$ cat config.mk
export PLATFORM = ihp-sg13g2
export DESIGN_NAME = demux1_2_tdm_deser
export DESIGN_NICKNAME = d
export VERILOG_FILES = /design/src/rtl/demux1_2_tdm_deser_pkg.sv /design/src/rtl/and_two_input_gate.sv /design/src/rtl/demux1_2_1bit.sv /design/src/rtl/inversor_as_not_gate.sv /design/src/rtl/demux1_2_tdm_deser.sv
export SDC_FILE = /design/constraint.sdc
export NUM_CORES = 1
export LEC_CHECK = 0
export BUFFER_PORTS_ARGS = -buffer_cell sg13g2_buf_2
export CORE_MARGIN = 20
export CORE_UTILIZATION = 51
export CTS_CLUSTER_DIAMETER = 120
export CTS_CLUSTER_SIZE = 7
export DETAILED_ROUTE_END_ITERATION = 16
export PLACE_DENSITY = 0.77
export SLEW_MARGIN = 0
export SYNTH_ARGS = -nofsm -noshare
export SYNTH_HDL_FRONTEND = slang
export SYNTH_SLANG_ARGS = --single-unit
$ cat constraint.sdc
create_clock -name clk -period 0.8 [get_ports clk]
set_input_delay 0.12 -clock clk [delete_from_list [all_inputs] [get_ports clk]]
set_output_delay 0.12 -clock clk [all_outputs]
set_load 0.03 [all_outputs]
$ cat src/rtl/demux1_2_tdm_deser_pkg.sv
// Shared types and helpers for the 1:2 TDM deserializer: FSM state encoding
// and the frame bit-counter width.
package demux1_2_tdm_deser_pkg;

  typedef enum logic {
    ST_IDLE = 1'b0,
    ST_RECV = 1'b1
  } state_t;

  // Width of a counter that reaches 2*w-1; never narrower than one bit.
  function automatic int cnt_width(input int w);
    return (2 * w > 1) ? $clog2(2 * w) : 1;
  endfunction

endpackage

$ cat src/rtl/and_two_input_gate.sv
// Two-input AND used as a structural building block.
module and_two_input_gate (
  input  logic a,
  input  logic b,
  output logic y
);

  assign y = a & b;

endmodule

$ cat src/rtl/demux1_2_1bit.sv
// Combinational 1:2 demux: routes `in` to out0 when selec=0, to out1 when selec=1.
module demux1_2_1bit (
  input  logic in,
  input  logic selec,
  output logic out0,
  output logic out1
);

  logic selec_n;

  inversor_as_not_gate u_inv (
    .a (selec),
    .y (selec_n)
  );

  and_two_input_gate u_and0 (
    .a (in),
    .b (selec_n),
    .y (out0)
  );

  and_two_input_gate u_and1 (
    .a (in),
    .b (selec),
    .y (out1)
  );

endmodule

$ cat src/rtl/inversor_as_not_gate.sv
// Single-input inverter used as a structural building block.
module inversor_as_not_gate (
  input  logic a,
  output logic y
);

  assign y = ~a;

endmodule

$ cat src/rtl/demux1_2_tdm_deser.sv
// Receive side of a 1-bit two-channel TDM line: splits the interleaved serial
// stream into two W-bit words, aligned by a sync pulse on each frame's first bit.
module demux1_2_tdm_deser
  import demux1_2_tdm_deser_pkg::*;
#(
  parameter int W = 4
) (
  input  logic         clk,
  input  logic         reset_L,
  input  logic         in_demux_1bit,
  input  logic         valid_in,
  input  logic         sync_in,
  output logic [W-1:0] out0_word,
  output logic [W-1:0] out1_word,
  output logic         word_valid,
  output logic         frame_err,
  output logic         selec_1bit
);

  localparam int            CW   = cnt_width(W);
  localparam logic [CW-1:0] LAST = CW'(2 * W - 1);

  state_t        state, state_nxt;
  logic [CW-1:0] cnt;
  logic [W-1:0]  sh0, sh1, sh0_nxt, sh1_nxt;
  logic          en0, en1;
  logic          start, take, done, err;

  // Per-channel shift enables: the valid strobe steered by the current select.
  demux1_2_1bit u_demux (
    .in    (valid_in),
    .selec (selec_1bit),
    .out0  (en0),
    .out1  (en1)
  );

  // NOTE: sequential state uses non-blocking assignments so every flop samples
  // pre-edge values regardless of process ordering.
  always_ff @(posedge clk or negedge reset_L) begin
    if (!reset_L) state <= ST_IDLE;
    else          state <= state_nxt;
  end

  // NOTE: each combinational output gets a default first so no path leaves it
  // unassigned, which would infer a latch.
  always_comb begin
    state_nxt = state;
    case (state)
      ST_IDLE: if (valid_in && sync_in) state_nxt = ST_RECV;
      ST_RECV: if (valid_in && !sync_in && cnt == LAST) state_nxt = ST_IDLE;
      default: state_nxt = ST_IDLE;
    endcase
  end

  // A sync bit always (re)starts a frame; in RECV it also discards the partial frame.
  always_comb begin
    start = valid_in && sync_in;
    err   = (state == ST_RECV) && valid_in && sync_in && (cnt != '0);
    take  = (state == ST_RECV) && valid_in && !sync_in;
    done  = take && (cnt == LAST);
  end

  always_comb begin
    sh0_nxt = en0 ? W'({sh0, in_demux_1bit}) : sh0;
    sh1_nxt = en1 ? W'({sh1, in_demux_1bit}) : sh1;
  end

  always_ff @(posedge clk or negedge reset_L) begin
    if (!reset_L) begin
      cnt        <= '0;
      sh0        <= '0;
      sh1        <= '0;
      selec_1bit <= 1'b0;
      out0_word  <= '0;
      out1_word  <= '0;
      word_valid <= 1'b0;
      frame_err  <= 1'b0;
    end else begin
      word_valid <= done;
      frame_err  <= err;
      if (start) begin
        sh0        <= W'(in_demux_1bit);
        sh1        <= '0;
        cnt        <= CW'(1);
        selec_1bit <= 1'b1;
      end else if (take) begin
        sh0 <= sh0_nxt;
        sh1 <= sh1_nxt;
        if (done) begin
          // Last bit lands in the output words directly so they appear one clock later.
          out0_word  <= sh0_nxt;
          out1_word  <= sh1_nxt;
          cnt        <= '0;
          selec_1bit <= 1'b0;
        end else begin
          cnt        <= cnt + CW'(1);
          selec_1bit <= ~selec_1bit;
        end
      end
    end
  end

endmodule

$ cat ihp-sg13g2_excerpts/config.mk
# Some lines of ihp-sg13g2/config.mk
# The design's config.mk overrides what is set with ?=.
export DONT_USE_CELLS += \
sg13g2_lgcp_1 \
sg13g2_sighold \
sg13g2_slgcp_1 \
sg13g2_dfrbp_2
export IO_PLACER_V ?= Metal2
export IO_PLACER_H ?= Metal3
export CORE_MARGIN ?= 17.5
export PLACE_DENSITY ?= 0.65
export MIN_ROUTING_LAYER    ?= Metal2
export MAX_ROUTING_LAYER    ?= Metal5
$ cat ihp-sg13g2_excerpts/tech.lef
# Some lines of ihp-sg13g2/lef/sg13g2_tech.lef
LAYER Metal2
  TYPE ROUTING ;
  DIRECTION VERTICAL ;
  PITCH 0.48 ;
  WIDTH 0.20 ;
END Metal2
LAYER Metal3
  TYPE ROUTING ;
  DIRECTION HORIZONTAL ;
  PITCH 0.42 ;
  WIDTH 0.20 ;
END Metal3
LAYER Metal4
  TYPE ROUTING ;
  DIRECTION VERTICAL ;
  PITCH 0.48 ;
  WIDTH 0.20 ;
END Metal4
LAYER Metal5
  TYPE ROUTING ;
  DIRECTION HORIZONTAL ;
  PITCH 0.42 ;
  WIDTH 0.20 ;
END Metal5
# Some lines of ihp-sg13g2/lef/sg13g2_stdcell.lef
SITE CoreSite
  CLASS CORE ;
  SIZE 0.48 BY 3.78 ;
END CoreSite
$ cat ihp-sg13g2_excerpts/setRC.tcl
# Some lines of ihp-sg13g2/setRC.tcl
# Resistance in kohm and capacitance in pF, per um of wire. Final timing uses extracted values instead.
set_layer_rc -layer Metal2 -resistance 2.53519E-03 -capacitance 1.69121E-04
set_layer_rc -layer Metal3 -resistance 1.54329E-03 -capacitance 1.82832E-04
set_layer_rc -layer Metal4 -resistance 6.31424E-04 -capacitance 1.66454E-04
set_layer_rc -layer Metal5 -resistance 6.84051E-04 -capacitance 8.57431E-05
set_wire_rc -signal -resistance 2.07259E-03 -capacitance 1.73072E-04
set_wire_rc -clock -resistance 2.48603E-03 -capacitance 1.44812E-04
$ cat ihp-sg13g2_excerpts/cells.lib
/* Excerpt of the cell library that the flow read, with its values unchanged. Cells: for some kinds
   of gate, the type with the most total area after synthesis of run 1. Some cells of the worst
   setup path after synthesis of run 1 are included. Delay tables are given for some arcs of that
   path, cut to the rows and columns near its slews and loads. Of an arc's conditions, only those
   that set its delay on the path are kept. Other cells, attributes and tables are omitted. */
/* ihp-sg13g2/lib/sg13g2_stdcell_typ_1p20V_25C.lib */
library (sg13g2_stdcell_typ_1p20V_25C) {
  delay_model : table_lookup;
  capacitive_load_unit (1,pf);
  leakage_power_unit : "1pW";
  time_unit : "1ns";
  voltage_unit : "1V";
  nom_temperature : 25;
  nom_voltage : 1.2;
  operating_conditions (sg13g2_stdcell_typ_1p20V_25C) {
    process : 1;
    temperature : 25;
    voltage : 1.2;
  }
  lu_table_template (TIMING_DELAY_7x7ds1) {
    variable_1 : input_net_transition;
    variable_2 : total_output_net_capacitance;
  }
  cell (sg13g2_buf_16) {
    area : 45.36;
    pin (X) {
      direction : "output";
      function : "A";
      timing () {
        related_pin : "A";
        timing_sense : positive_unate;
        timing_type : combinational;
        cell_rise (TIMING_DELAY_7x7ds1) {
          index_1 ("0.0966, 0.174, 0.3294");
          index_2 ("0.001, 0.3744, 0.624");
          values ( \
            "0.09361, 0.168776, 0.212744", \
            "0.118026, 0.195208, 0.238981", \
            "0.153532, 0.234971, 0.278392" \
          );
        }
      }
    }
    pin (A) {
      direction : "input";
      capacitance : 0.0170499;
    }
  }
  cell (sg13g2_buf_8) {
    area : 23.5872;
    cell_leakage_power : 692.69;
    pin (X) {
      direction : "output";
      function : "A";
    }
    pin (A) {
      direction : "input";
      capacitance : 0.00856578;
    }
  }
  cell (sg13g2_dfrbpq_1) {
    area : 48.9888;
    cell_leakage_power : 510.516;
    pin (Q) {
      direction : "output";
      function : "IQ";
      timing () {
        related_pin : "CLK";
        timing_sense : non_unate;
        timing_type : rising_edge;
        cell_rise (TIMING_DELAY_7x7ds1) {
          index_1 ("0.0186, 0.0966");
          index_2 ("0.039, 0.0648");
          values ( \
            "0.264872, 0.336742", \
            "0.303134, 0.374646" \
          );
        }
      }
    }
    pin (CLK) {
      direction : "input";
      capacitance : 0.00276968;
    }
    pin (D) {
      direction : "input";
      capacitance : 0.00141962;
    }
    pin (RESET_B) {
      direction : "input";
      capacitance : 0.00508666;
    }
    ff (IQ,IQN) {
      clear : "RESET_B'";
      clocked_on : "CLK";
      next_state : "D";
    }
  }
  cell (sg13g2_mux2_1) {
    area : 18.144;
    cell_leakage_power : 246.339;
    pin (X) {
      direction : "output";
      function : "(!S*A0)+(S*A1)";
      timing () {
        related_pin : "S";
        timing_sense : negative_unate;
        timing_type : combinational;
        when : "(A0 * !A1)";
        cell_fall (TIMING_DELAY_7x7ds1) {
          index_1 ("0.0186, 0.0966");
          index_2 ("0.001, 0.0234");
          values ( \
            "0.138607, 0.204684", \
            "0.171992, 0.237997" \
          );
        }
      }
    }
    pin (A0) {
      direction : "input";
      capacitance : 0.00278055;
    }
    pin (A1) {
      direction : "input";
      capacitance : 0.00288461;
    }
    pin (S) {
      direction : "input";
      capacitance : 0.00505031;
    }
  }
  cell (sg13g2_nand2b_2) {
    area : 14.5152;
    pin (Y) {
      direction : "output";
      function : "!(!A_N*B)";
      timing () {
        related_pin : "A_N";
        timing_sense : positive_unate;
        timing_type : combinational;
        cell_rise (TIMING_DELAY_7x7ds1) {
          index_1 ("0.0186, 0.0966");
          index_2 ("0.001, 0.0468");
          values ( \
            "0.0679004, 0.13623", \
            "0.107314, 0.176272" \
          );
        }
      }
    }
    pin (A_N) {
      direction : "input";
      capacitance : 0.00219968;
    }
    pin (B) {
      direction : "input";
      capacitance : 0.00561566;
    }
  }
  cell (sg13g2_o21ai_1) {
    area : 9.072;
    cell_leakage_power : 126.64;
    pin (Y) {
      direction : "output";
      function : "!((A1+A2)*B1)";
    }
    pin (A1) {
      direction : "input";
      capacitance : 0.00337155;
    }
    pin (A2) {
      direction : "input";
      capacitance : 0.0033406;
    }
    pin (B1) {
      direction : "input";
      capacitance : 0.00320963;
    }
  }
}
# Cells and area after synthesis of run 1, for the excerpt's cell types
[synth_cell_usage] cell="dfrbpq_1" count=23 total_area_um2=1126.7
[synth_cell_usage] cell="mux2_1" count=18 total_area_um2=326.6
[synth_cell_usage] cell="o21ai_1" count=9 total_area_um2=81.6
[synth_cell_usage] cell="buf_8" count=3 total_area_um2=70.8
[synth_cell_usage] cell="buf_16" count=1 total_area_um2=45.4
[synth_cell_usage] cell="nand2b_2" count=1 total_area_um2=14.5
[synth_cell_usage] cell="types not in the excerpt (16)" count=45 total_area_um2=410.0
[synth_cell_usage] cell="all cells" count=100 total_area_um2=2075.6

# Cell delays on the worst setup path before layout of run 1
# OpenSTA, ideal clock, no wires.
[synth_path_start] kind="register to register" launch_clk_at_ns=0.0000
[synth_arcs] cell="dfrbpq_1" pins="CLK to Q" edges="rise to rise" input_slew_ns=0.0000 output_load_pF=0.0530 arc_delay_ns=0.2948
[synth_arcs] cell="buf_16" pins="A to X" edges="rise to rise" input_slew_ns=0.2218 output_load_pF=0.0312 arc_delay_ns=0.1353
[synth_arcs] cell="nand2b_2" pins="A_N to Y" edges="rise to rise" input_slew_ns=0.0314 output_load_pF=0.0102 arc_delay_ns=0.0881
[synth_arcs] cell="mux2_1" pins="S to X" edges="rise to fall" input_slew_ns=0.0390 output_load_pF=0.0028 arc_delay_ns=0.1528
[synth_arcs] cell="mux2_1" pins="A1 to X" edges="fall to fall" input_slew_ns=0.0353 output_load_pF=0.0014 arc_delay_ns=0.1052
[synth_capture] arrival_ns=0.7762 required_time_ns=0.6776 setup_slack_ns=-0.0986

==> metrics, run 1 <==
num tapcells=0; Slew @ Worst Pin=~0.15 ns; CP startpoint kind=register; average size of a mapped cell=between 20 and 25 um2; crit-path max FO=5; highest ir drop seen on vdd=approximately 7.4 mV; failing checks=setup timing; Rows=16; Metal3 Wirelength=1390 um; Synth Instances=100; post-synth cell types=22; post-route ant nets=0; number of buffers created by CTS=5; RSZ-0062 raised after global routing=yes; CTS tree=built; cell area after placement=between 0.002 and 0.0025 mm2; endpoints failing setup=9; first-pass GRT wire length=between 5000 and 6000 um; GPL Wtd Cong=roughly 0.47; largest net degree at the start of global routing=9; Tot GR Track Use=0.0477; final hold violation count=0; CP Data Arrival Time=around 0.95 ns; Overflow after GRT=0; die area=between 0.01 and 0.015 mm2; pwr dens=roughly 1300 mW/mm2; max-fanout violation count=0; worst slack, placed=-0.0368 ns; DRT iter0 DRCs=68; placed cells=around 130; Final Util=0.640; Final Max Slew Viols=0; drt wl/cell=roughly 25 um; Starting Density=0.542; DR vias/cell=5.87; vias post-DR=around 850; total power=3.20 mW; Yosys warnings=1; Hold Worst Slack=roughly 0.12 ns; post-synthesis sequential area ratio=0.543; count of buffers from port buffering=15; Critical Path End Type=register; final WL=3560 um; final period utilization=1.09; detailed-route DRC error count=0; Worst-Skew Late Latency=~0.21 ns; Die Wd=104 um; most common cell after layout, fill and taps aside=buf_2; minimum clock period=~0.87 ns; wl on Metal2=approximately 2100 um; # fillers=188; synthesized cell area=0.00208 mm2; vias in the first global route=approximately 850; Metal4 wire length=about 31 um; core area=0.00383 mm2; Clock Skews=between 0.01 and 0.015 ns; Seq cells post-synth=23; clock slew at reported path FFs=around 0.07 ns; setup TNS=-0.481 ns; Worst EP required=roughly 0.9 ns; setup ws final=-0.0713 ns; Non-Filler Instances=144; H-tree depth=2; post-route cell area=0.00245 mm2; IO Count=16; maximum capacitance violations=0; Sinks on Clock Net=23; chip height=slightly above 100 um; Reg2Reg Setup Slack=-0.07 ns; critical path type=register to register; Pleak=a little over 100 nW; HP Class=input pin to register; most frequent cells in the layout=buf_2 (29), dfrbpq_1 (20), mux2_1 (18); status=finished, violations left; DR pass1 iterations=4; layout cell share with drive strength beyond 1=0.326; post-detail-place hpwl=2660 um; clk root buf=buf_2; Clock Path Buffers=2; fin nets=around 150; Slew HR=0.941; syn nets=105; area grow syn2layout=18.2%; initial antenna violation count=0; Antenna Cells=0; f_max=between 1000 and 1500 MHz
==> cell families (layout without fill, tap and decap cells) <==
kind of cell    count (synthesis)  after routing  share of synthesized area
simple gates                   28             28                      0.138
buf+inv                        16             60                     0.0918
compound gates                 15             15                     0.0699
flops                          23             23                      0.543
mux                            18             18                      0.157
==> final timing paths <==
check,startpoint,to,cells past startpoint
min in group asynchronous,reset_L,cnt[2]$_DFFE_PN0P_,1
min,in_demux_1bit,sh1[0]$_DFFE_PN0P_,3
max reg2reg,cnt[2]$_DFFE_PN0P_,out0_word[1]$_DFFE_PN0P_,4
max in group asynchronous,reset_L,sh1[0]$_DFFE_PN0P_,2
max,cnt[2]$_DFFE_PN0P_,out0_word[1]$_DFFE_PN0P_,4
min reg2reg,sh0[3]$_DFFE_PN0P_,sh0[3]$_DFFE_PN0P_,2
==> layer usage <==
layer   GRT usage  part of all wire  vias up
Metal4          0            0.0087        0
Metal3     0.0652              0.39        8
Metal1          -                 -      451
Metal5          0                 0        -
Metal2      0.135              0.60      386
==> critical path, cell delays in order, from the launching register on <==
cell and delay [ns]:
dfrbpq_1 0.20, nand3_1 0.11, nor3_2 0.12, buf_2 0.14, mux2_1 0.17
==> cell type report <==
cell class | instances | area (um2) | share of cell area
inverter | 11 | 59.9 | 0.0244
multi-input combinational | 61 | 773 | 0.315
clock inverter | 1 | 5.44 | 0.00222
timing repair buffer | 41 | 423 | 0.172
clock buffer | 7 | 59.9 | 0.0244
sequential | 23 | 1130 | 0.462
==> timing repair <==
item                       4_1_cts  5_1_grt
pin swaps                        1        3
hold buffers                     0        0
setup endpoints to repair       13       20
gates resized for setup          3       16
setup buffers                    1        6
hold endpoints to repair         0        0
==> cell usage after synthesis <==
master | n | share of area
dfrbpq_1 | 23 | 0.54
mux2_1 | 18 | 0.16
inv_1 | 11 | 0.029
o21ai_1 | 9 | 0.039
nand3_1 | 7 | 0.031
nand4_1 | 5 | 0.026
a21oi_1 | 3 | 0.013
buf_8 | 3 | 0.034
nor3_1 | 3 | 0.013
a22oi_1 | 2 | 0.010
nand2_1 | 2 | 0.0070
nand2_2 | 2 | 0.010
nand2b_1 | 2 | 0.0087
nor2b_2 | 2 | 0.012
a21oi_2 | 1 | 0.0070
buf_16 | 1 | 0.022
buf_4 | 1 | 0.0070
nand2b_2 | 1 | 0.0070
nor2_1 | 1 | 0.0035
nor2b_1 | 1 | 0.0044
nor3_2 | 1 | 0.0079
or4_1 | 1 | 0.0070
==> sequential cells by signal (all words and copies together), names as in the netlist <==
register,count
frame_err,1
out1_word,4
sh0,4
state,1
out0_word,4
sh1,4
cnt,3
word_valid,1
selec_1bit,1
==> power breakdown <==
part	internal (mW)	switching [mW]	total (mW)
clock	0.157	0.243	0.399
sequential	1.85	0.104	1.95
combinational	0.442	0.410	0.853
No activity file was read; power rests on OpenSTA's default activity.
==> inputs of run 2 (changes only) <==
--- a/config.mk
+++ b/config.mk
@@ -12,6 +12,7 @@
 export CTS_CLUSTER_SIZE = 7
 export DETAILED_ROUTE_END_ITERATION = 16
 export PLACE_DENSITY = 0.77
+export REMOVE_ABC_BUFFERS = 1
 export SLEW_MARGIN = 0
 export SYNTH_ARGS = -nofsm -noshare
 export SYNTH_HDL_FRONTEND = slang
==> run 2 against run 1 <==
Against the previous run:
- global-route usage down 0.46 points
- combinational power down 16%
- sequential power about the same
- critical path depth unchanged
- via count down 3.4%
- the run still ends with setup timing unresolved
- power down 6.0%
==> metrics, run 2 (synthesized netlist as in run 1, its figures left out) <==
HP Class=input pin to register (unchanged); CP startpoint kind=register (unchanged); Slowest-stage cell, CP=dfrbpq_2 (was dfrbpq_1); most common cell after layout, fill and taps aside=buf_2 (unchanged); Rows=16 (unchanged); f_max=1230 MHz (was 1150 MHz); initial antenna violation count=0 (unchanged); failing checks=setup timing (unchanged); largest net degree at the start of global routing=9 (unchanged); die area=0.0108 mm2 (unchanged); crit-path max cell delay=0.22 ns (was 0.20 ns); CTS tree=built (unchanged); total power=3.01 mW (was 3.20 mW); Die Wd=104 um (unchanged); fin nets=144 (was 148); core area=0.00383 mm2 (unchanged); Starting Density=0.542 (unchanged); number of buffers created by CTS=5 (unchanged); Slew @ Worst Pin=0.186 ns (was 0.149 ns); post-detail-place hpwl=2390 um (was 2660 um); chip height=104 um (unchanged); critical path type=register to register (unchanged); CTS Hold Bufs=0 (unchanged); status=finished, violations left (unchanged); pwr dens=1270 mW/mm2 (was 1310 mW/mm2); highest ir drop seen on vdd=11.5 mV (was 7.38 mV); endpoints failing setup=6 (was 9); CP cell instances=nand2_2 -> nor3_2 -> buf_8 -> mux2_1 (was nand3_1 -> nor3_2 -> buf_2 -> mux2_1); Antenna Cells=0 (unchanged); most frequent cells in the layout=buf_2 (24), dfrbpq_1 (21), mux2_1 (18) (was buf_2 (29), dfrbpq_1 (20), mux2_1 (18)); Worst EP required=0.88 ns (about the same); Tot GR Track Use=0.0431 (was 0.0477); Final Max Slew Viols=0 (unchanged); placed cells=130 (was 129); vias in the first global route=820 (was 854); setup ws final=-0.0114 ns (was -0.0713 ns); H-tree depth=2 (unchanged); vias post-DR=816 (was 845); CP Data Arrival Time=0.89 ns (was 0.95 ns); final WL=3070 um (was 3560 um); Clock Path Buffers=2 (unchanged); Worst-Skew Late Latency=0.19 ns (was 0.21 ns); Non-Filler Instances=138 (was 144); Slew HR=0.926 (was 0.941); DRT iter0 DRCs=64 (was 68); maximum capacitance violations=0 (unchanged); drt wl/cell=22.2 um (was 24.8 um); clk root buf=buf_2 (unchanged); first-pass GRT wire length=5000 um (was 5440 um); Sinks on Clock Net=23 (unchanged); count of buffers from port buffering=15 (unchanged); GPL Wtd Cong=0.477 (was 0.475); max-fanout violation count=0 (unchanged); IO Count=16 (unchanged); layout cell share with drive strength beyond 1=0.283 (was 0.326); Overflow after GRT=0 (unchanged); post-route ant nets=0 (unchanged); minimum clock period=0.811 ns (was 0.871 ns); clock slew at reported path FFs=0.07 ns (about the same); num tapcells=0 (unchanged); DR vias/cell=5.91 (was 5.87); Critical Path End Type=register (unchanged); Clock Skews=0.0106 ns (was 0.0138 ns); area grow syn2layout=14.0% (was 18.2%); DR pass1 iterations=4 (unchanged); detailed-route DRC error count=0 (unchanged); crit-path max FO=8 (was 5); # fillers=196 (was 188); final period utilization=1.01 (was 1.09); final hold violation count=0 (unchanged); RSZ-0062 raised after global routing=yes (unchanged); Pleak=106 nW (was 103 nW)
run 2: changes by cell type in the layout (fill, tap and decap cells not counted):
cell      change
buf_2         -5
buf_8         -2
buf_1         +1
dfrbpq_1      +1
dfrbpq_2      -1
nand2_1       -1
nand2_2       +1
nor2_1        +1
nor2_2        -1
run 2: cell type report:
type / instances / area, um2 / share of cell area
flip-flops and latches: 23 / 1130 / 0.478
clock buffers: 5 / 45.4 / 0.0192
inverters: 11 / 59.9 / 0.0253
repair buffers: 37 / 352 / 0.149
multi-input cells: 61 / 773 / 0.327
clock inverters: 1 / 5.44 / 0.00230
run 2: final timing paths:
| path | startpoint | endpoint | slack (ns) | cells after the start |
|---|---|---|---|---|
| setup / recovery | state$_DFF_PN0_ | out1_word[3]$_DFFE_PN0P_ | -0.01 | 4 |
| hold / removal | in_demux_1bit | sh1[0]$_DFFE_PN0P_ | 0.11 | 3 |
| setup reg to reg | state$_DFF_PN0_ | out1_word[3]$_DFFE_PN0P_ | -0.01 | 4 |
| hold reg to reg | sh1[3]$_DFFE_PN0P_ | sh1[3]$_DFFE_PN0P_ | 0.31 | 2 |
| max in group asynchronous | reset_L | out1_word[2]$_DFFE_PN0P_ | 0.43 | 2 |
| min in group asynchronous | reset_L | selec_1bit$_DFFE_PN0P_ | 0.13 | 1 |
run 2: worst max-delay path, delay by kind of cell, from the launching register on:
family	cells	cell delay (ns)
buffers and inverters	1	0.12
DFF	1	0.22
muxes	1	0.15
and+or+nand+nor	2	0.19
run 2: timing repair:
action                                  CTS  global route
gates resized for setup                   6             4
endpoints found under the setup margin   13            15
setup buffers                             1             1
endpoints found under the hold margin     0             0
pin swaps                                 0             4
run 2: per-layer routing:
metal | up-vias | wire length, um | global-route usage
Metal1 | 443 | - | -
Metal2 | 355 | 1610 | 0.111
Metal3 | 18 | 1350 | 0.0676
Metal4 | 0 | 102 | 0
Metal5 | - | 0 | 0
run 2: report_power, final:
group	internal (mW)	total [mW]	switching [mW]
Sequential	1.85	1.94	0.0961
Clock	0.129	0.354	0.225
Combinational	0.357	0.716	0.359
Total	2.33	3.01	0.680
run 2: through the flow:
step | util | hold WS [ns] | TNS, ns | setup slack (ns) | instance area (um2)
floorplan | - | 0.217 | -1.75 | -0.194 | 1950
global placement | 0.587 | 0.290 | -0.00285 | -0.00285 | 2250
detailed placement | 0.587 | 0.292 | -0.106 | -0.0213 | 2250
CTS | 0.610 | 0.0975 | -0.0609 | -0.0147 | 2340
global route | 0.617 | 0.0942 | -0.373 | -0.0453 | 2370
finish | 0.617 | 0.111 | -0.0482 | -0.0114 | 2370
==> inputs of run 3 (changes only) <==
--- a/config.mk
+++ b/config.mk
@@ -7,12 +7,13 @@
 export LEC_CHECK = 0
 export BUFFER_PORTS_ARGS = -buffer_cell sg13g2_buf_2
 export CORE_MARGIN = 20
-export CORE_UTILIZATION = 51
+export CORE_UTILIZATION = 45
 export CTS_CLUSTER_DIAMETER = 120
 export CTS_CLUSTER_SIZE = 7
 export DETAILED_ROUTE_END_ITERATION = 16
-export PLACE_DENSITY = 0.77
+export PLACE_DENSITY = 0.69
 export REMOVE_ABC_BUFFERS = 1
+export SKIP_LAST_GASP = 1
 export SLEW_MARGIN = 0
 export SYNTH_ARGS = -nofsm -noshare
 export SYNTH_HDL_FRONTEND = slang
==> run 3 against run 2 <==
Against the previous run:
- the run still ends with setup timing unresolved
- critical path depth is the same
- maximum frequency down 3.9%
- sequential cell count unchanged
- sequential power barely moved
- utilization down 6.2 points
- first-iteration DRC count fell by 34%
- clock-buffer cell count did not move
- worst hold slack lost 0.0095 ns
- non-clock buffer count is 6 higher
==> metrics, run 3 (synthesized netlist as in run 1, its figures left out) <==
post-detail-place hpwl=2440 um (was 2390 um); status=finished, violations left (unchanged); wl on Metal2=1810 um (was 1610 um); first-pass GRT wire length=5040 um (was 5000 um); max-fanout violation count=0 (unchanged); cell area after placement=0.00225 mm2 (about the same); initial antenna violation count=0 (unchanged); part of the power in registers=0.635 (was 0.645); CP Data Arrival Time=0.93 ns (was 0.89 ns); Reg2Reg Setup Slack=-0.04 ns (was -0.01 ns); most frequent cells in the layout=buf_2 (23), buf_1 (21), dfrbpq_1 (19) (was buf_2 (24), dfrbpq_1 (21), mux2_1 (18)); final WL=3200 um (was 3070 um); Slew @ Worst Pin=0.187 ns (was 0.186 ns); Metal4 wire length=11 um (was 102 um); Sinks on Clock Net=23 (unchanged); highest ir drop seen on vdd=4.71 mV (was 11.5 mV); Clock Path Buffers=2 (unchanged); clock slew at reported path FFs=0.07 ns (about the same); final hold violation count=0 (unchanged); area grow syn2layout=16.3% (was 14.0%); Worst-Skew Late Latency=0.20 ns (was 0.19 ns); register area=0.00113 mm2 (about the same); Sw Pwr=0.702 mW (was 0.680 mW); Pleak=132 nW (was 106 nW); IO Count=16 (unchanged); Final Util=0.555 (was 0.617); layout cell share with drive strength beyond 1=0.278 (was 0.283); worst r2r src=cnt[1]$_DFFE_PN0P_ (was state$_DFF_PN0_); post-route ant nets=0 (unchanged); Combinational Power Share=0.248 (was 0.238); Sw Ratio=0.230 (was 0.226); area of the multi-input gates=769 um2 (was 773 um2); crit-path max FO=7 (was 8); crit path capture=out0_word[0]$_DFFE_PN0P_ (was out1_word[3]$_DFFE_PN0P_); Worst EP required=0.88 ns (about the same); Internal=2.35 mW (was 2.33 mW); Metal3 Wirelength=1370 um (was 1350 um); num tapcells=0 (unchanged); failing checks=setup timing (unchanged); CTS Hold Bufs=0 (unchanged); Rows=17 (was 16); chip height=108 um (was 104 um); GPL Wtd Cong=0.470 (was 0.477); pwr dens=1260 mW/mm2 (was 1270 mW/mm2); CTS tree=built (unchanged); HP Class=input pin to register (unchanged); largest net degree at the start of global routing=9 (unchanged); count of buffers from port buffering=15 (unchanged); clock group share of total power=0.117 (about the same); die area=0.0116 mm2 (was 0.0108 mm2); post-route cell area=0.00241 mm2 (was 0.00237 mm2); core area=0.00435 mm2 (was 0.00383 mm2); vias post-DR=800 (was 816); Clock Skews=0.0113 ns (was 0.0106 ns); DRT iter0 DRCs=42 (was 64); f_max=1180 MHz (was 1230 MHz); number of buffers created by CTS=5 (unchanged); critical path type=register to register (unchanged); setup TNS=-0.304 ns (was -0.0482 ns); most common cell after layout, fill and taps aside=buf_2 (unchanged); Critical Path End Type=register (unchanged); worst r2r path cells=4 (unchanged); setup ws final=-0.0441 ns (was -0.0114 ns); worst slack, placed=-0.0651 ns (was -0.0213 ns); Starting Density=0.477 (was 0.542); Overflow after GRT=0 (unchanged); final period utilization=1.06 (was 1.01); Die Wd=108 um (was 104 um); Critical path origin=cnt[1]$_DFFE_PN0P_ (was state$_DFF_PN0_); detailed-route DRC error count=0 (unchanged); H-tree depth=2 (unchanged); DR pass1 iterations=4 (unchanged); CP startpoint kind=register (unchanged); vias in the first global route=839 (was 820); Final Max Slew Viols=0 (unchanged); maximum capacitance violations=0 (unchanged); clk root buf=buf_2 (unchanged); minimum clock period=0.844 ns (was 0.811 ns); Antenna Cells=0 (unchanged); fin nets=150 (was 144); Tot GR Track Use=0.0411 (was 0.0431); DR vias/cell=5.56 (was 5.91); Hold Worst Slack=0.102 ns (was 0.111 ns); Worst R2R End=out0_word[0]$_DFFE_PN0P_ (was out1_word[3]$_DFFE_PN0P_); RSZ-0062 raised after global routing=yes (unchanged); drt wl/cell=22.2 um (about the same); endpoints failing setup=8 (was 6); Slew HR=0.925 (was 0.926); # fillers=244 (was 196)
[run 3: cell type report]
| cell class | count | share of cell area |
|---|---|---|
| Clock buffer | 5 | 0.0188 |
| Timing Repair Buffer | 43 | 0.166 |
| Clock inverter | 1 | 0.00225 |
| Multi-Input combinational cell | 61 | 0.319 |
| Sequential cell | 23 | 0.470 |
| Inverter | 11 | 0.0248 |
[run 3: per-stage QoR]
stage               total power [mW]  instances
detailed placement              2.62        131
finish                          3.05        144
CTS                             2.98        138
global route                    3.18        144
floorplan                       2.37         95
global placement                2.60        131
[run 3: per-layer routing]
metal,vias to the layer above,track usage,part of all wire
Metal1,460,-,-
Metal2,334,0.107,0.57
Metal3,6,0.0628,0.43
Metal4,0,0,0.0034
Metal5,-,0,0
[run 3: how the worst min path moves through the flow]
stage,start,end,slack (ns),cells after the start
final,in_demux_1bit,sh1[0]$_DFFE_PN0P_,0.10,3
after global routing,in_demux_1bit,sh1[0]$_DFFE_PN0P_,0.09,3
after CTS,in_demux_1bit,sh1[0]$_DFFE_PN0P_,0.10,3
after detailed placement,out0_word[3]$_DFFE_PN0P_,out0_word[3]$_DFFE_PN0P_,0.31,1
after global placement,sh0[3]$_DFFE_PN0P_,sh0[3]$_DFFE_PN0P_,0.29,2
after floorplan,reset_L,cnt[0]$_DFFE_PN0P_,0.22,0
[run 3: power groups by stage]
stage | registers [mW] | clock network [mW] | logic [mW]
finish | 1.94 | 0.357 | 0.758
floorplan | 2.09 | 0 | 0.277
global placement | 1.96 | 0 | 0.639
CTS | 1.94 | 0.367 | 0.676
detailed placement | 1.96 | 0 | 0.659
global route | 1.96 | 0.408 | 0.814
[run 3: critical path, cell delays in order, from the launching register on]
cell	delay, ns
dfrbpq_2	0.20
nand3_1	0.09
nor3_2	0.16
buf_8	0.13
mux2_1	0.15
[run 3: repair_timing]
item | in CTS | in global routing
endpoints found under the setup margin | 19 | 17
gates resized for setup | 7 | 7
pin swaps | 0 | 5
setup buffers | 1 | 8
